<file path="src/rtl/pea_output_drain_pkg.sv">
// Shared definitions for the PEA output drain: FSM state encoding,
// beat-index constants and the log2 helper used for pop-count widths.
package pea_output_drain_pkg;

  // Drain FSM states
  typedef enum logic [1:0] {
    ST_IDLE = 2'd0,
    ST_POP  = 2'd1,
    ST_WAIT = 2'd2,
    ST_SEND = 2'd3
  } state_t;

  // Beat order on the output stream: result word first, high half first
  localparam logic [1:0] BEAT_RES_HI = 2'd0;
  localparam logic [1:0] BEAT_RES_LO = 2'd1;
  localparam logic [1:0] BEAT_STA_HI = 2'd2;
  localparam logic [1:0] BEAT_STA_LO = 2'd3;

  // Ceiling log2, used to size occupancy and counter buses
  function automatic int log2(input int value);
    int r;
    r = 0;
    for (int i = 0; i < 32; i++) begin
      if ((1 << i) < value) r = i + 1;
    end
    return r;
  endfunction

endpackage

</file>
<file path="src/rtl/pea_output_drain_desync_watchdog.sv">
// Pairing watchdog: counts consecutive enabled cycles in which exactly one
// of the two output FIFOs holds data, and raises a sticky flag once that
// run reaches DESYNC_LIMIT. The flag only reports; it never stalls draining.
module pea_output_drain_desync_watchdog
  import pea_output_drain_pkg::*;
#(
  parameter int POP_W        = 5,
  parameter int DESYNC_LIMIT = 8
) (
  input  logic             clk,
  input  logic             rst,
  input  logic             enable,
  input  logic [POP_W-1:0] result_pop,
  input  logic [POP_W-1:0] status_pop,
  output logic             desync
);

  localparam int CNT_W = log2(DESYNC_LIMIT + 1);

  logic [CNT_W-1:0] run_cnt;
  logic             one_sided;

  assign one_sided = (|result_pop) ^ (|status_pop);

  // Run-length counter saturating at the limit, plus the sticky flag
  always_ff @(posedge clk or negedge rst) begin
    if (!rst) begin
      run_cnt <= '0;
      desync  <= 1'b0;
    end else if (enable) begin
      if (one_sided) begin
        if (run_cnt != CNT_W'(DESYNC_LIMIT)) run_cnt <= run_cnt + CNT_W'(1);
        if (run_cnt == CNT_W'(DESYNC_LIMIT - 1)) desync <= 1'b1;
      end else begin
        run_cnt <= '0;
      end
    end
  end

endmodule

</file>
<file path="src/rtl/pea_output_drain.sv">
// Host-side reader for the PEA output path. Pops one word from the result
// FIFO and one from the status FIFO together, then streams the pair as four
// width-bit beats (result hi, result lo, status hi, status lo).
//
// Stream handshake: a beat transfers on a rising edge where out_valid and
// out_ready are both 1; once out_valid rises, out_data and out_valid hold
// unchanged until that transfer, and out_valid never drops without one
// (except on reset, which drops the pair in progress).
//
// FIFO read timing: the rd_en pulse is high for the whole POP cycle, the
// FIFO advances on the edge ending POP, and its read data is captured in WAIT.
module pea_output_drain
  import pea_output_drain_pkg::*;
#(
  parameter int buffer_size_out = 32,
  parameter int width           = 16,
  parameter int DESYNC_LIMIT    = 8
) (
  input  logic                               clk,
  input  logic                               rst,
  input  logic                               drain_en,
  input  logic [log2(buffer_size_out)-1:0]   result_pop,
  input  logic [log2(buffer_size_out)-1:0]   status_pop,
  input  logic [2*width-1:0]                 result_data,
  input  logic [2*width-1:0]                 status_data,
  output logic                               rd_en_result,
  output logic                               rd_en_status,
  output logic [width-1:0]                   out_data,
  output logic                               out_valid,
  input  logic                               out_ready,
  output logic [15:0]                        pair_count,
  output logic                               desync,
  output logic [1:0]                         dbg_state
);

  localparam int POP_W = log2(buffer_size_out);

  state_t             state;
  logic [4*width-1:0] shift_reg;
  logic [1:0]         beat_idx;
  logic [1:0]         next_idx;
  logic               can_start;
  logic               accept;

  assign can_start = drain_en && (|result_pop) && (|status_pop);
  assign accept    = out_valid && out_ready;
  assign next_idx  = beat_idx + 2'd1;
  assign dbg_state = state;

  // Slice one beat out of the captured pair
  function automatic logic [width-1:0] beat_word(input logic [4*width-1:0] s,
                                                 input logic [1:0] idx);
    logic [width-1:0] w;
    w = '0;
    case (idx)
      BEAT_RES_HI: w = s[4*width-1 -: width];
      BEAT_RES_LO: w = s[3*width-1 -: width];
      BEAT_STA_HI: w = s[2*width-1 -: width];
      BEAT_STA_LO: w = s[width-1:0];
      default:     w = '0;
    endcase
    return w;
  endfunction

  // Drain FSM with registered strobes, beat output and pair counter
  always_ff @(posedge clk or negedge rst) begin
    if (!rst) begin
      state        <= ST_IDLE;
      rd_en_result <= 1'b0;
      rd_en_status <= 1'b0;
      shift_reg    <= '0;
      beat_idx     <= '0;
      out_data     <= '0;
      out_valid    <= 1'b0;
      pair_count   <= '0;
    end else begin
      case (state)
        ST_IDLE: begin
          if (can_start) begin
            rd_en_result <= 1'b1;
            rd_en_status <= 1'b1;
            state        <= ST_POP;
          end
        end
        ST_POP: begin
          rd_en_result <= 1'b0;
          rd_en_status <= 1'b0;
          state        <= ST_WAIT;
        end
        ST_WAIT: begin
          shift_reg <= {result_data, status_data};
          beat_idx  <= BEAT_RES_HI;
          out_data  <= result_data[2*width-1 -: width];
          out_valid <= 1'b1;
          state     <= ST_SEND;
        end
        ST_SEND: begin
          if (accept) begin
            if (beat_idx == BEAT_STA_LO) begin
              out_valid  <= 1'b0;
              out_data   <= '0;
              pair_count <= pair_count + 16'd1;
              state      <= ST_IDLE;
            end else begin
              beat_idx <= next_idx;
              out_data <= beat_word(shift_reg, next_idx);
            end
          end
        end
        default: state <= ST_IDLE;
      endcase
    end
  end

  pea_output_drain_desync_watchdog #(
    .POP_W        (POP_W),
    .DESYNC_LIMIT (DESYNC_LIMIT)
  ) u_watchdog (
    .clk        (clk),
    .rst        (rst),
    .enable     (state == ST_IDLE),
    .result_pop (result_pop),
    .status_pop (status_pop),
    .desync     (desync)
  );

endmodule
</file>
<file path="config.mk">
export PLATFORM = asap7
export DESIGN_NAME = pea_output_drain
export DESIGN_NICKNAME = d
export VERILOG_FILES = /design/src/rtl/pea_output_drain_pkg.sv /design/src/rtl/pea_output_drain_desync_watchdog.sv /design/src/rtl/pea_output_drain.sv
export SDC_FILE = /design/constraint.sdc
export NUM_CORES = 1
export LEC_CHECK = 0
export BUFFER_PORTS_ARGS = -buffer_cell BUFx2_ASAP7_75t_R
export CORE_MARGIN = 2
export CORE_UTILIZATION = 49
export CORNER = TC
export DETAILED_ROUTE_END_ITERATION = 16
export PLACE_DENSITY = 0.78
export RECOVER_POWER = 50
export SLEW_MARGIN = 5
export SYNTH_ARGS = -nofsm -noshare
export SYNTH_HDL_FRONTEND = slang
export SYNTH_SLANG_ARGS = --single-unit
</file>
<file path="constraint.sdc">
# times in ps, capacitances in fF
create_clock -name clk -period 310 [get_ports clk]
set_input_delay 15.5 -clock clk [delete_from_list [all_inputs] [get_ports clk]]
set_output_delay 15.5 -clock clk [all_outputs]
set_load 2 [all_outputs]
</file>
* After elaboration in Yosys (flattened, before gate mapping)
Cells that the tools add are included.
Widths: inputs -> output; s select.
** Word-level totals
- Register bits after elaboration :: 135
- Bits in latches :: 0
- Memory bits (writable) :: 0
- Memory bits (read-only) :: 0
- Input port bits :: 132
- Word-level logic and storage cells :: 62
- Memories :: 0
** Operators by class
- Add/sub/neg operators :: 3
- $mul :: 0
- Divide/modulo/power cells :: 0
- $lt $le $gt $ge :: 0
- Eq/ne operators :: 14
- Shift operators :: 0
- Mux-type cells :: 18
- Bitwise gates (word level) :: 1
- Reductions and logical operators :: 17
** Operators by type and width (count)
- $mux 32 :: 2
- $pmux 16 s4 :: 1
- $reduce_or 32->1 :: 2
- $add 32x1->32 const B :: 1
- $eq 32x3->1 const B :: 1
- $mux 16 :: 2
- $ne 32x4->1 const B :: 1
- $pmux 16 s2 :: 1
- $add 16x1->16 const B :: 1
- $reduce_and 3->1 :: 5
- $eq 2x2->1 const B :: 5
- $mux 2 :: 5
- $ne 2x2->1 const B :: 5
- $pmux 2 s4 :: 1
- $reduce_and 2->1 :: 3
- $eq 2x1->1 const B :: 2
- $logic_not 2->1 :: 2
- $pmux 1 s2 :: 2
- $pmux 2 s2 :: 1
- $reduce_bool 2->1 :: 2
- $logic_and 1x1->1 :: 3
- $mux 1 :: 3
- $add 2x1->2 const B :: 1
- $xor 1x1->1 :: 1

* Depth between registers and ports, before layout
Gate-level depths: netlist of the first run.
- Depth after elaboration :: 6
- Gate-level depth with buffers :: 9
- Mapped depth without buffers :: 6

* Modules after synthesis
A second synthesis of the first run with hierarchy kept.
** Unflattened totals
- Cells, all modules :: 705
- Area total of the unflattened synthesis :: 97.569 µm²
** Modules (own cells, without submodules)
- pea_output_drain :: instances 1, cells each 447, area an instance 63.948 µm², seq. area each 32.601 µm²
- pea_output_drain_desync_watchdog :: instances 1, cells each 258, area an instance 33.621 µm², seq. area each 12.510 µm²

* Worst setup path after synthesis of the first run
Ideal clock, no wire load.
- Kind :: register to register
- Start point :: register u_watchdog.run_cnt[2]
- End point :: register u_watchdog.run_cnt[27]
- Setup time :: 18.8 ps
- Data arrival time :: 339.3 ps
- Slack :: -48.1 ps
- Cell stages (with the launch flop) :: 8
- Buffers on the path :: 1
- Clock period less this slack :: 358.1 ps
- Cell sequence :: DFFASRHQNx1 > OR5x1 > OR4x1 > OR4x1 > NOR3x1 > BUFx2 > AND4x1 > OA21x2
** Between the ends
- Cells in the longest elaborated chain, start to end :: 3
** Ends and longest elaborated chain
- start, declared :: line pea_output_drain_desync_watchdog.sv:20 : logic [CNT_W-1:0] run_cnt;
- start signal, assigned :: line pea_output_drain_desync_watchdog.sv:32 : if (run_cnt != CNT_W'(DESYNC_LIMIT)) run_cnt <= run_cnt + CNT_W'(1);
- $add 32x1->32 or $ne 32x4->1 (tied branches) :: line pea_output_drain_desync_watchdog.sv:32
- $mux 32 or $ne 2x2->1 (tied branches)
- $mux 32 or $reduce_and 2->1 (tied branches)
Several ways; a longest one is shown, not always the timed one. The select of a mux whose other input is x is not followed.
A chain may end at the register's enable or synchronous reset.

* Worst setup path after layout of the first run
Ends and elaborated chain as after synthesis.

==> results.ini, run 1 <==
[clock_tree]
clk_pin_slew_ps=14
htreeDepth=4
cts_root_buf=BUFx4
cts_tree=done
clock-sinks=119
cts_max_path_buffers=2
cts_made_buffers=17
clk_latency_ps=84

[run]
drv_cap=0

[sta]
setup_viol=14
grt_setup_unrepaired=yes
fin_hold_ws_ps=2.70
min_period_ps=324
drv_slew=0
fmax_mhz=3090
finalHoldViolCount=0
slew_headroom_pct=42.3
worst_slew_pin_slew_ps=185
fin_tns_setup_ps=-73.8
skew_ps=5.18
setup_ws_ps=-13.9
finalCritPeriodShare_pct=104

[logic_synthesis]
synth_most_common_cell=DFFASRHQNx1
syn_inst=608
ys_types=31
yosys-top-cells-area=DFFASRHQNx1, AO21x1, INVx1, NOR2x1, AND3x1
yosysWarnings=1
synth_commonest_cells=DFFASRHQNx1, INVx1, AO21x1, NOR2x1, AND3x1
syn-cell-area_um2=89.9
async_flop_share_pct=100
synth_top_cell_area_share_pct=50.2
synth_comb_area_leader=simple AND/OR/NAND/NOR gates
syn_area_per_cell_um2=0.148
synth-xor-area-share_pct=3.07
synthFlopType=DFFASRHQNx1
ys_seq_area_share_pct=50.2
synth_top_cell_by_area=DFFASRHQNx1
synth_compound_area_share_pct=18.1
ys_seq_elements=119
yosys.area_share.simple_pct=22.1
synth_fa_ha_area_share_pct=0

[worst_setup_path]
r2r_start=u_watchdog.run_cnt[2]
worstPathArrival_ps=387
cp_cell_sequence=OR5x1 -> OR4x1 -> OR4x1 -> NOR3x1 -> BUFx6f -> AND4x1 -> OA21x2
cp-start-kind=flip-flop
cpMaxStageDelayCell=DFFASRHQNx1
crit_path_end_kind=flip-flop
reg2reg_slack_ps=-14
critPathTopFamily=simple AND/OR/NAND/NOR gates
r2r-end=u_watchdog.run_cnt[27]
critPathMostFrequentCell=OR4x1
reg2regPathDepth=7
crit_type=reg2reg
critical-path-max-stage-delay_ps=62
timing.critical_path.buf_inv=1
crit_fanout=6
required_ps=373

[detailed_routing]
firstDrtPassIters=4
drc_errors=0
drt_iter0_markers=228
drt.antenna.violating_nets=0
wl_um=2560
vias_per_cell=6.58
num_vias=8285
wl_per_cell_um=2.04

[layout]
antenna_cells=0
final_nets=1280
area_growth_pct=49.2
multi_input_area_um2=39.2
fillers=782
final-instance-count-excl-fill=1259
largest_reg_flops=48
seq_area_um2=45.1
drive_above_1_share_pct=47.8
utilization_pct=75.4

[power_and_ir_drop]
vdd_drop_max_mv=6.04
powerDensity_nw_per_um2=16000
p_leak_nw=106

[hold_path]
worstHoldEndpoint=shift_reg[14]
hp-class=in2reg
hp-start=status_data[14]
hold_depth=5

[placed_design]
portBuffers=169
pre_cts_slack_ps=-10.3
dp_cells=1027
place_congestion=0.592
hpwlAfterDp_um=1720

[global_routing]
track_usage_pct=9.83
grt_max_degree=44
grt_pass1_wl_um=3900
grt_overflow=0
grt_pass1_vias=7764

[floorplan]
fp.dieArea_um2=308
initial_core_util_pct=50.5
io_pins=170
die_w_um=17.5
num_rows=49
die_y_um=17.5
coreArea_um2=178

[run_status]
status=finished, violations left
violations=negative setup slack

[layout make-up]
class / count / area share, %
sequential: 119 / 33.6
multi-input combinational: 379 / 29.2
timing repair buffer: 435 / 24.7
tie: 119 / 3.88
clock buffer: 23 / 3.36
inverter: 77 / 2.52
tap: 98 / 2.13
clock inverter: 9 / 0.555
[worst max-delay path by stage]
stage,from,endpoint,slack (ps),depth (start not counted)
3_3_place_gp,u_watchdog.run_cnt[4],u_watchdog.run_cnt[27],-8,7
6_report,u_watchdog.run_cnt[2],u_watchdog.run_cnt[27],-14,7
4_1_cts,u_watchdog.run_cnt[2],u_watchdog.run_cnt[27],-7,7
5_1_grt,u_watchdog.run_cnt[2],u_watchdog.run_cnt[27],-18,7
3_5_place_dp,u_watchdog.run_cnt[4],u_watchdog.run_cnt[30],-10,6
2_1_floorplan,u_watchdog.run_cnt[0],u_watchdog.run_cnt[27],-38,7
[metrics by stage]
stage | instance area (um2) | power, W
2_1_floorplan | 95.4 | 0.00132
3_3_place_gp | 114 | 0.00150
3_5_place_dp | 114 | 0.00151
4_1_cts | 133 | 0.00212
5_1_grt | 134 | 0.00221
6_report | 134 | 0.00215
[worst min-delay path: cells and delay by family]
| kind | cells | cell delay (ps) |
|---|---|---|
| AND/OR/NAND/NOR | 1 | 15 |
| buffers and inverters | 3 | 50 |
| AO/OA/AOI/OAI | 1 | 18 |
[per-layer routing]
| layer | vias to the layer above | track usage [%] | part of all wire, % | wire length, um |
|---|---|---|---|---|
| M7 | - | 0 | 0 | 0 |
| M6 | 0 | 0 | 0 | 0 |
| M5 | 0 | 2.72 | 3.7 | 96 |
| M4 | 89 | 5.49 | 16 | 412 |
| M3 | 767 | 19.9 | 49 | 1250 |
| M2 | 4338 | 20.0 | 31 | 804 |
| M1 | 3091 | - | - | - |
[repair_timing]
| item | 4_1_cts | 5_1_grt |
|---|---|---|
| setup endpoints to repair | 14 | 29 |
| cloned | 1 | 0 |
| endpoints found under the hold margin | 106 | 8 |
| setup buffers | 8 | 2 |
| gates resized for setup | 1 | 4 |
| hold buffers | 181 | 8 |
| pin swaps | 13 | 9 |
[layout by cell type, fill, tap and decap left out, types with 14 or more instances in the layout]
cell type / synthesis / routed
INVx1: 77 / 76
BUFx10: 0 / 19
BUFx3: 1 / 68
TIEHIx1: 1 / 119
AND2x2: 21 / 21
OR3x1: 18 / 18
XNOR2x2: 14 / 14
AO221x1: 16 / 16
AOI21x1: 14 / 14
NAND2x1: 22 / 21
BUFx2: 30 / 361
DFFASRHQNx1: 119 / 119
OA211x2: 21 / 21
OR5x1: 17 / 17
AND3x1: 35 / 35
NOR2x1: 37 / 36
AO21x1: 71 / 71
OR4x1: 25 / 25
[power by group]
| group | internal, W | leakage, nW | switching (W) | total, W |
|---|---|---|---|---|
| clock network | 0.000310 | 7.51 | 0.000196 | 0.000506 |
| registers | 0.000586 | 19.4 | 0.0000808 | 0.000667 |
| logic | 0.000501 | 78.8 | 0.000472 | 0.000973 |
[kinds of logic (layout without fill, tap and decap cells)]
family                 after synthesis  after routing
flip-flops                         119            119
AND/OR/NAND/NOR                    210            210
AO/OA/AOI/OAI                      152            152
buffers and inverters              109            544
XOR/XNOR                            17             17
other                                1            119
Power figures use the tool's default switching activity.
==> run 2: changes to the inputs <==
Settings changed: ABC_AREA set to 1, CORE_UTILIZATION 49 to 51, PLACE_DENSITY 0.78 to 0.79.
==> run 2 against run 1 <==
The run now ends clean. Clock power down 4.7%. Synthesized area up 18%. Largest cell class is now multi-input combinational cells. Global-route usage up 0.53 points. Clock skew up 0.27 ps. Setup slack better by 21 ps. Sequential power down 0.6%. Utilization down 0.36 points. Worst hold slack about the same. First-iteration DRC count down 17%. Non-clock buffer count up 17. Maximum frequency up 6.9%. Total power up 4.4%.
==> results.ini, run 2 <==
[run]
drv_cap=0  ; unchanged

[layout]
layout_commonest_cell=BUFx2
area_growth_pct=42.6
antenna_cells=0  ; unchanged
largest_reg_flops=48  ; unchanged
final_nets=1445  ; +13%
final-instance-count-excl-fill=1430  ; +14%
drive_above_1_share_pct=42.5  ; -5.3 points
utilization_pct=75.0  ; -0.36 points
final_cell_mix=BUFx2, NOR2x1, DFFASRHQNx1, TIEHIx1, INVx1

[floorplan]
io_pins=170  ; unchanged
initial_core_util_pct=52.6  ; +2.1 points
die_y_um=18.4  ; +5.0%
die_w_um=18.4  ; +5.0%
coreArea_um2=202  ; +13%
num_rows=52  ; +6.1%
fp.dieArea_um2=339  ; +10%

[detailed_routing]
firstDrtPassIters=4  ; unchanged
drt_iter0_markers=189  ; -17%
top_layer=M5
drc_errors=0  ; unchanged
vias_per_cell=6.55  ; -0.51%
wl_m2_um=892  ; +11%
wl_m3_um=1510  ; +21%
num_vias=9362  ; +13%
wl_um=2970  ; +16%
m4_length_um=323  ; -22%
drt.antenna.violating_nets=0  ; unchanged
wl_per_cell_um=2.08  ; +2.1%

[clock_tree]
clock-sinks=119  ; unchanged
cts_made_buffers=17  ; unchanged
cts_max_path_buffers=2  ; unchanged
htreeDepth=4  ; unchanged
cts_tree=done
cts_root_buf=BUFx4
clk_pin_slew_ps=16  ; +2 ps
clk_latency_ps=85  ; about the same

[worst_setup_path]
crit_fanout=17  ; +11
reg2regPathDepth=9  ; +2
cp-start-kind=flip-flop
timing.critical_path.buf_inv=4  ; +3
critPathTopFamily=buffers and inverters
cp_cell_sequence=INVx1 -> NAND2x1 -> NAND2x1 -> AND2x2 -> BUFx10 -> OAI21x1 -> BUFx2 -> OAI22x1 -> BUFx2
crit_type=reg2reg
required_ps=375  ; +2 ps
r2r-end=out_data[2]
worstPathArrival_ps=368  ; -19 ps
cpMaxStageDelayCell=DFFASRHQNx1
crit_path_end_kind=flip-flop
crit_start=out_valid
reg2reg_slack_ps=7  ; +21 ps
r2r_start=out_valid
critical-path-max-stage-delay_ps=60  ; -2 ps

[global_routing]
grt_pass1_wl_um=4550  ; +17%
track_usage_pct=10.4  ; +0.53 points
grt_overflow=0  ; unchanged
grt_pass1_vias=8948  ; +15%
grt_max_degree=71  ; +61%

[logic_synthesis]
synth_top_cell_by_area=DFFASRHQNx1
synthFlopType=DFFASRHQNx1
synth_top_cell_area_share_pct=42.5  ; -7.7 points
syn_area_per_cell_um2=0.140  ; -5.2%
ys_types=34  ; +9.7%
yosys-top-cells-area=DFFASRHQNx1, NOR2x1, OAI21x1, NAND2x1, AO21x1
yosysWarnings=1  ; unchanged
syn_inst=757  ; +25%
syn-cell-area_um2=106  ; +18%
ys_seq_area_share_pct=42.5  ; -7.7 points
ys_seq_elements=119  ; unchanged
synth_commonest_cells=NOR2x1, DFFASRHQNx1, INVx1, NAND2x1, OAI21x1
synth_most_common_cell=NOR2x1
async_flop_share_pct=100  ; unchanged

[sta]
setup_viol=0  ; -14
slew_headroom_pct=36.7  ; -5.6 points
worst_slew_pin_slew_ps=202  ; +17.8 ps
min_period_ps=303  ; -21.0 ps
finalCritPeriodShare_pct=97.7  ; -6.8 points
finalHoldViolCount=0  ; unchanged
fmax_mhz=3300  ; +6.9%
skew_ps=5.45  ; +0.266 ps
drv_slew=0  ; unchanged

[hold_path]
hp-class=in2reg
hold_depth=6  ; +1
worstHoldEndpoint=out_data[0]
hp-start=result_data[16]

[power_and_ir_drop]
powerDensity_nw_per_um2=14800  ; -7.4%
vdd_drop_max_mv=6.60  ; +9.2%
p_leak_nw=117  ; +11%
total_power_w=0.00224  ; +4.4%

[placed_design]
place_congestion=0.584  ; -1.4%
portBuffers=169  ; unchanged
dp_cells=1168  ; +14%
hpwlAfterDp_um=1910  ; +11%

[run_status]
status=finished clean

run 2: per-layer routing:
metal	track usage (%)	vias up
M5	5.36	0
M4	2.78	191
M7	0	-
M6	0	0
M3	22.2	856
M1	-	3466
M2	20.2	4849
run 2: worst register-to-register path: stages, from the launching register on:
cell and delay (ps):
DFFASRHQNx1 60, INVx1 21, NAND2x1 20, NAND2x1 18, AND2x2 40, BUFx10 39
OAI21x1 23, BUFx2 26, OAI22x1 13, BUFx2 23
run 2: area by class of cell:
| class | count | area, um2 |
|---|---|---|
| Clock buffer | 17 | 3.37 |
| Sequential cell | 119 | 45.1 |
| Inverter | 79 | 3.54 |
| Fill cell | 919 | 50.4 |
| Clock inverter | 15 | 2.29 |
| Tap cell | 104 | 3.03 |
| Multi-Input combinational cell | 525 | 54.6 |
| Tie cell | 119 | 5.21 |
| Timing Repair Buffer | 452 | 34.2 |
run 2: repair_timing:
item / in CTS / in global routing
hold buffers: 214 / 11
setup buffers: 0 / 5
hold endpoints to repair: 112 / 17
resized for setup: 0 / 3
setup endpoints to repair: 0 / 7
run 2: logic make-up after synthesis:
| group | Yosys count | synth area share [%] |
|---|---|---|
| AND/OR/NAND/NOR | 331 | 29.5 |
| XOR/XNOR | 29 | 4.39 |
| other | 1 | 0.0412 |
| AO/OA/AOI/OAI | 165 | 17.5 |
| buffers and inverters | 112 | 6.04 |
| flip-flops | 119 | 42.5 |
run 2: power by group:
| group | internal (W) | total [W] | switching (W) |
|---|---|---|---|
| clock | 0.000252 | 0.000482 | 0.000229 |
| sequential | 0.000557 | 0.000663 | 0.000106 |
| combinational | 0.000555 | 0.00110 | 0.000541 |
run 2: worst max-delay path by stage:
stage	endpoint	slack (ps)	cells past startpoint
2_1_floorplan	u_watchdog.run_cnt[12]	5	8
3_3_place_gp	u_watchdog.run_cnt[25]	13	9
3_5_place_dp	u_watchdog.run_cnt[25]	5	9
4_1_cts	u_watchdog.run_cnt[25]	2	9
5_1_grt	u_watchdog.run_cnt[25]	-1	9
6_report	out_data[2]	7	9
run 2: metrics by stage:
step	TNS, ps	hold slack (ps)	cell area [um2]	worst slack [ps]
6_report	0	2.74	151	7.12
5_1_grt	-1.80	-0.638	151	-1.37
4_1_cts	0	0.0712	150	2.05
3_5_place_dp	0	40.6	129	5.26
3_3_place_gp	0	40.1	129	12.8
2_1_floorplan	0	-5.66	111	4.70
==> run 3: changes to the inputs <==
--- a/config.mk
+++ b/config.mk
@@ -8,4 +8,5 @@
 export ABC_AREA = 1
 export BUFFER_PORTS_ARGS = -buffer_cell BUFx2_ASAP7_75t_R
+export CORE_ASPECT_RATIO = 0.6
 export CORE_MARGIN = 2
 export CORE_UTILIZATION = 51
==> constraint.sdc (replaced) <==
# times in ps, capacitances in fF
create_clock -name clk -period 310 [get_ports clk]
set_input_delay 15.5 -clock clk [delete_from_list [all_inputs] [get_ports clk]]
set_output_delay 15.5 -clock clk [all_outputs]
set_load 10 [all_outputs]
==> run 3 against run 2 <==
Utilization increased by 0.28 points. Die area increased by 1.1%. Clock power increased by 2%. Cell count decreased by 1.6%. Global-route usage decreased by 0.27 points. Total power increased by 6.3%. Flip-flop and latch count unchanged.
==> results.ini, run 3 (synthesis gave the netlist of run 2 again) <==
[run_status]
status=finished clean

[layout]
antenna_cells=0  ; unchanged
final_nets=1446  ; +0.069%
layout_commonest_cell=BUFx2
final_cell_mix=BUFx2, NOR2x1, DFFASRHQNx1, TIEHIx1, INVx1
largest_reg_flops=48  ; unchanged
drive_above_1_share_pct=42.6  ; +0.043 points
finalInstanceArea_um2=151  ; -0.43%
fillers=940  ; +2.3%
utilization_pct=75.3  ; +0.28 points
area_growth_pct=42.0

[worst_setup_path]
required_ps=372  ; -2 ps
cp_cell_sequence=NOR2x1 -> NAND2x1 -> NOR2x2 -> AND2x2 -> NAND3x1 -> INVx2 -> NAND3x1 -> NAND2x1 -> AOI21x1
crit_type=reg2reg
crit_fanout=7  ; -10
cp-start-kind=flip-flop
crit_path_end_kind=flip-flop
critical-path-max-stage-delay_ps=71  ; +10 ps
cpMaxStageDelayCell=DFFASRHQNx1
worstPathArrival_ps=361  ; -6 ps

[sta]
fmax_mhz=3350  ; +1.3%
drv_slew=0  ; unchanged
min_period_ps=299  ; -4.02 ps
fin_tns_setup_ps=0  ; unchanged
grt_setup_unrepaired=yes
fin_hold_ws_ps=2.13  ; -0.613 ps
worst_slew_pin_slew_ps=210  ; +7.08 ps
finalCritPeriodShare_pct=96.4  ; -1.3 points
slew_headroom_pct=34.5  ; -2.2 points
setup_viol=0  ; unchanged
skew_ps=6.70  ; +1.25 ps
finalHoldViolCount=0  ; unchanged

[detailed_routing]
wl_m3_um=1240  ; -18%
drc_errors=0  ; unchanged
drt_iter0_markers=229  ; +21%
firstDrtPassIters=3  ; -1
num_vias=9255  ; -1.1%
wl_m2_um=1080  ; +22%
vias_per_cell=6.58  ; +0.47%
wl_um=2880  ; -3.3%
drt.antenna.violating_nets=0  ; unchanged
m4_length_um=425  ; +32%
wl_per_cell_um=2.04  ; -1.7%

[global_routing]
grt_pass1_wl_um=4460  ; -1.9%
grt_use_m3_pct=17.9  ; -4.3 points
grt_overflow=0  ; unchanged
grt_max_degree=43  ; -39%
m2_usage_pct=25.1  ; +4.9 points
track_usage_pct=10.1  ; -0.27 points
grt_pass1_vias=8457  ; -5.5%
top_usage_layer=M2
grt_util_m4_pct=3.51  ; +0.73 points

[placed_design]
place_congestion=0.604  ; +3.5%
post_dp_cell_area_um2=129  ; about the same
hpwlAfterDp_um=2090  ; +9.2%
portBuffers=169  ; unchanged

[clock_tree]
clk_latency_ps=85  ; about the same
clock-sinks=119  ; unchanged
htreeDepth=4  ; unchanged
cts_tree=done
cts_max_path_buffers=2  ; unchanged
cts_root_buf=BUFx4
clk_pin_slew_ps=16  ; about the same
cts_made_buffers=17  ; unchanged

[power_and_ir_drop]
powerDensity_nw_per_um2=15800  ; +6.7%
total_power_w=0.00238  ; +6.3%
p_leak_nw=118  ; +0.88%
vdd_drop_max_mv=8.62  ; +31%

[hold_path]
hp-class=in2reg

[floorplan]
die_y_um=15.2  ; -18%
fp.dieArea_um2=343  ; +1.1%
coreArea_um2=200  ; -0.81%
die_w_um=22.6  ; +23%
initial_core_util_pct=53.0  ; +0.43 points
num_rows=40  ; -23%
io_pins=170  ; unchanged

[run]
drv_cap=0  ; unchanged

==> run 3: cell types whose count changed in the layout (fill, tap and decap cells not counted), sizes merged <==
cell | previous run | this run
CKINVDC | 4 | 3
BUF | 469 | 471
==> run 3: repair_timing <==
item / 4_1_cts / 5_1_grt
hold buffers: 213 / 3
hold endpoints to repair: 111 / 3
endpoints found under the setup margin: 0 / 17
gates resized for setup: 0 / 1
setup buffers: 0 / 8
==> run 3: final cells by class <==
cell class	instances	area [um2]	area share, %
Timing Repair Buffer	453	34.3	22.8
Multi-Input combinational cell	525	54.5	36.2
Tie cell	119	5.21	3.46
Sequential cell	119	45.1	29.9
Inverter	79	3.54	2.35
Clock buffer	18	3.57	2.37
Tap cell	80	2.33	1.55
Clock inverter	14	2.04	1.36
==> run 3: path summary, 6_finish.rpt <==
| check | start | end | slack, ps | cells past startpoint |
|---|---|---|---|---|
| worst max-delay path | u_watchdog.run_cnt[6] | u_watchdog.run_cnt[25] | 11 | 9 |
| worst min-delay path | status_data[27] | shift_reg[27] | 2 | 5 |
| worst max register to register | u_watchdog.run_cnt[6] | u_watchdog.run_cnt[25] | 11 | 9 |
| worst min register to register | u_watchdog.desync | u_watchdog.desync | 58 | 1 |
| max in group asynchronous | rst | u_watchdog.run_cnt[3] | 210 | 5 |
| min in group asynchronous | rst | shift_reg[42] | 14 | 5 |
==> run 3: report_power, final <==
part           switching, W  internal (W)  total (W)  leakage [nW]
sequential         0.000106      0.000557   0.000663          19.2
clock              0.000226      0.000265   0.000492          7.08
combinational      0.000668      0.000559    0.00123          92.1
==> run 3: critical path: cells and delay by family, from the launching register on <==
family / cells / cell delay (ps)
compound gates: 1 / 14
flops: 1 / 71
simple gates: 7 / 171
buf+inv: 1 / 17
==> run 3: through the flow <==
step	setup slack, ps	cells
6_report	11.1	1407
5_1_grt	-1.71	1407
4_1_cts	3.53	1396
3_5_place_dp	5.63	1151
3_3_place_gp	14.6	1151
2_1_floorplan	4.70	875
==> run 3: per-layer routing <==
layer / vias up / share of wire [%]
M2: 4929 / 38
M3: 736 / 43
M7: - / 0
M4: 122 / 15
M1: 3468 / -
M6: 0 / 0
M5: 0 / 4.4
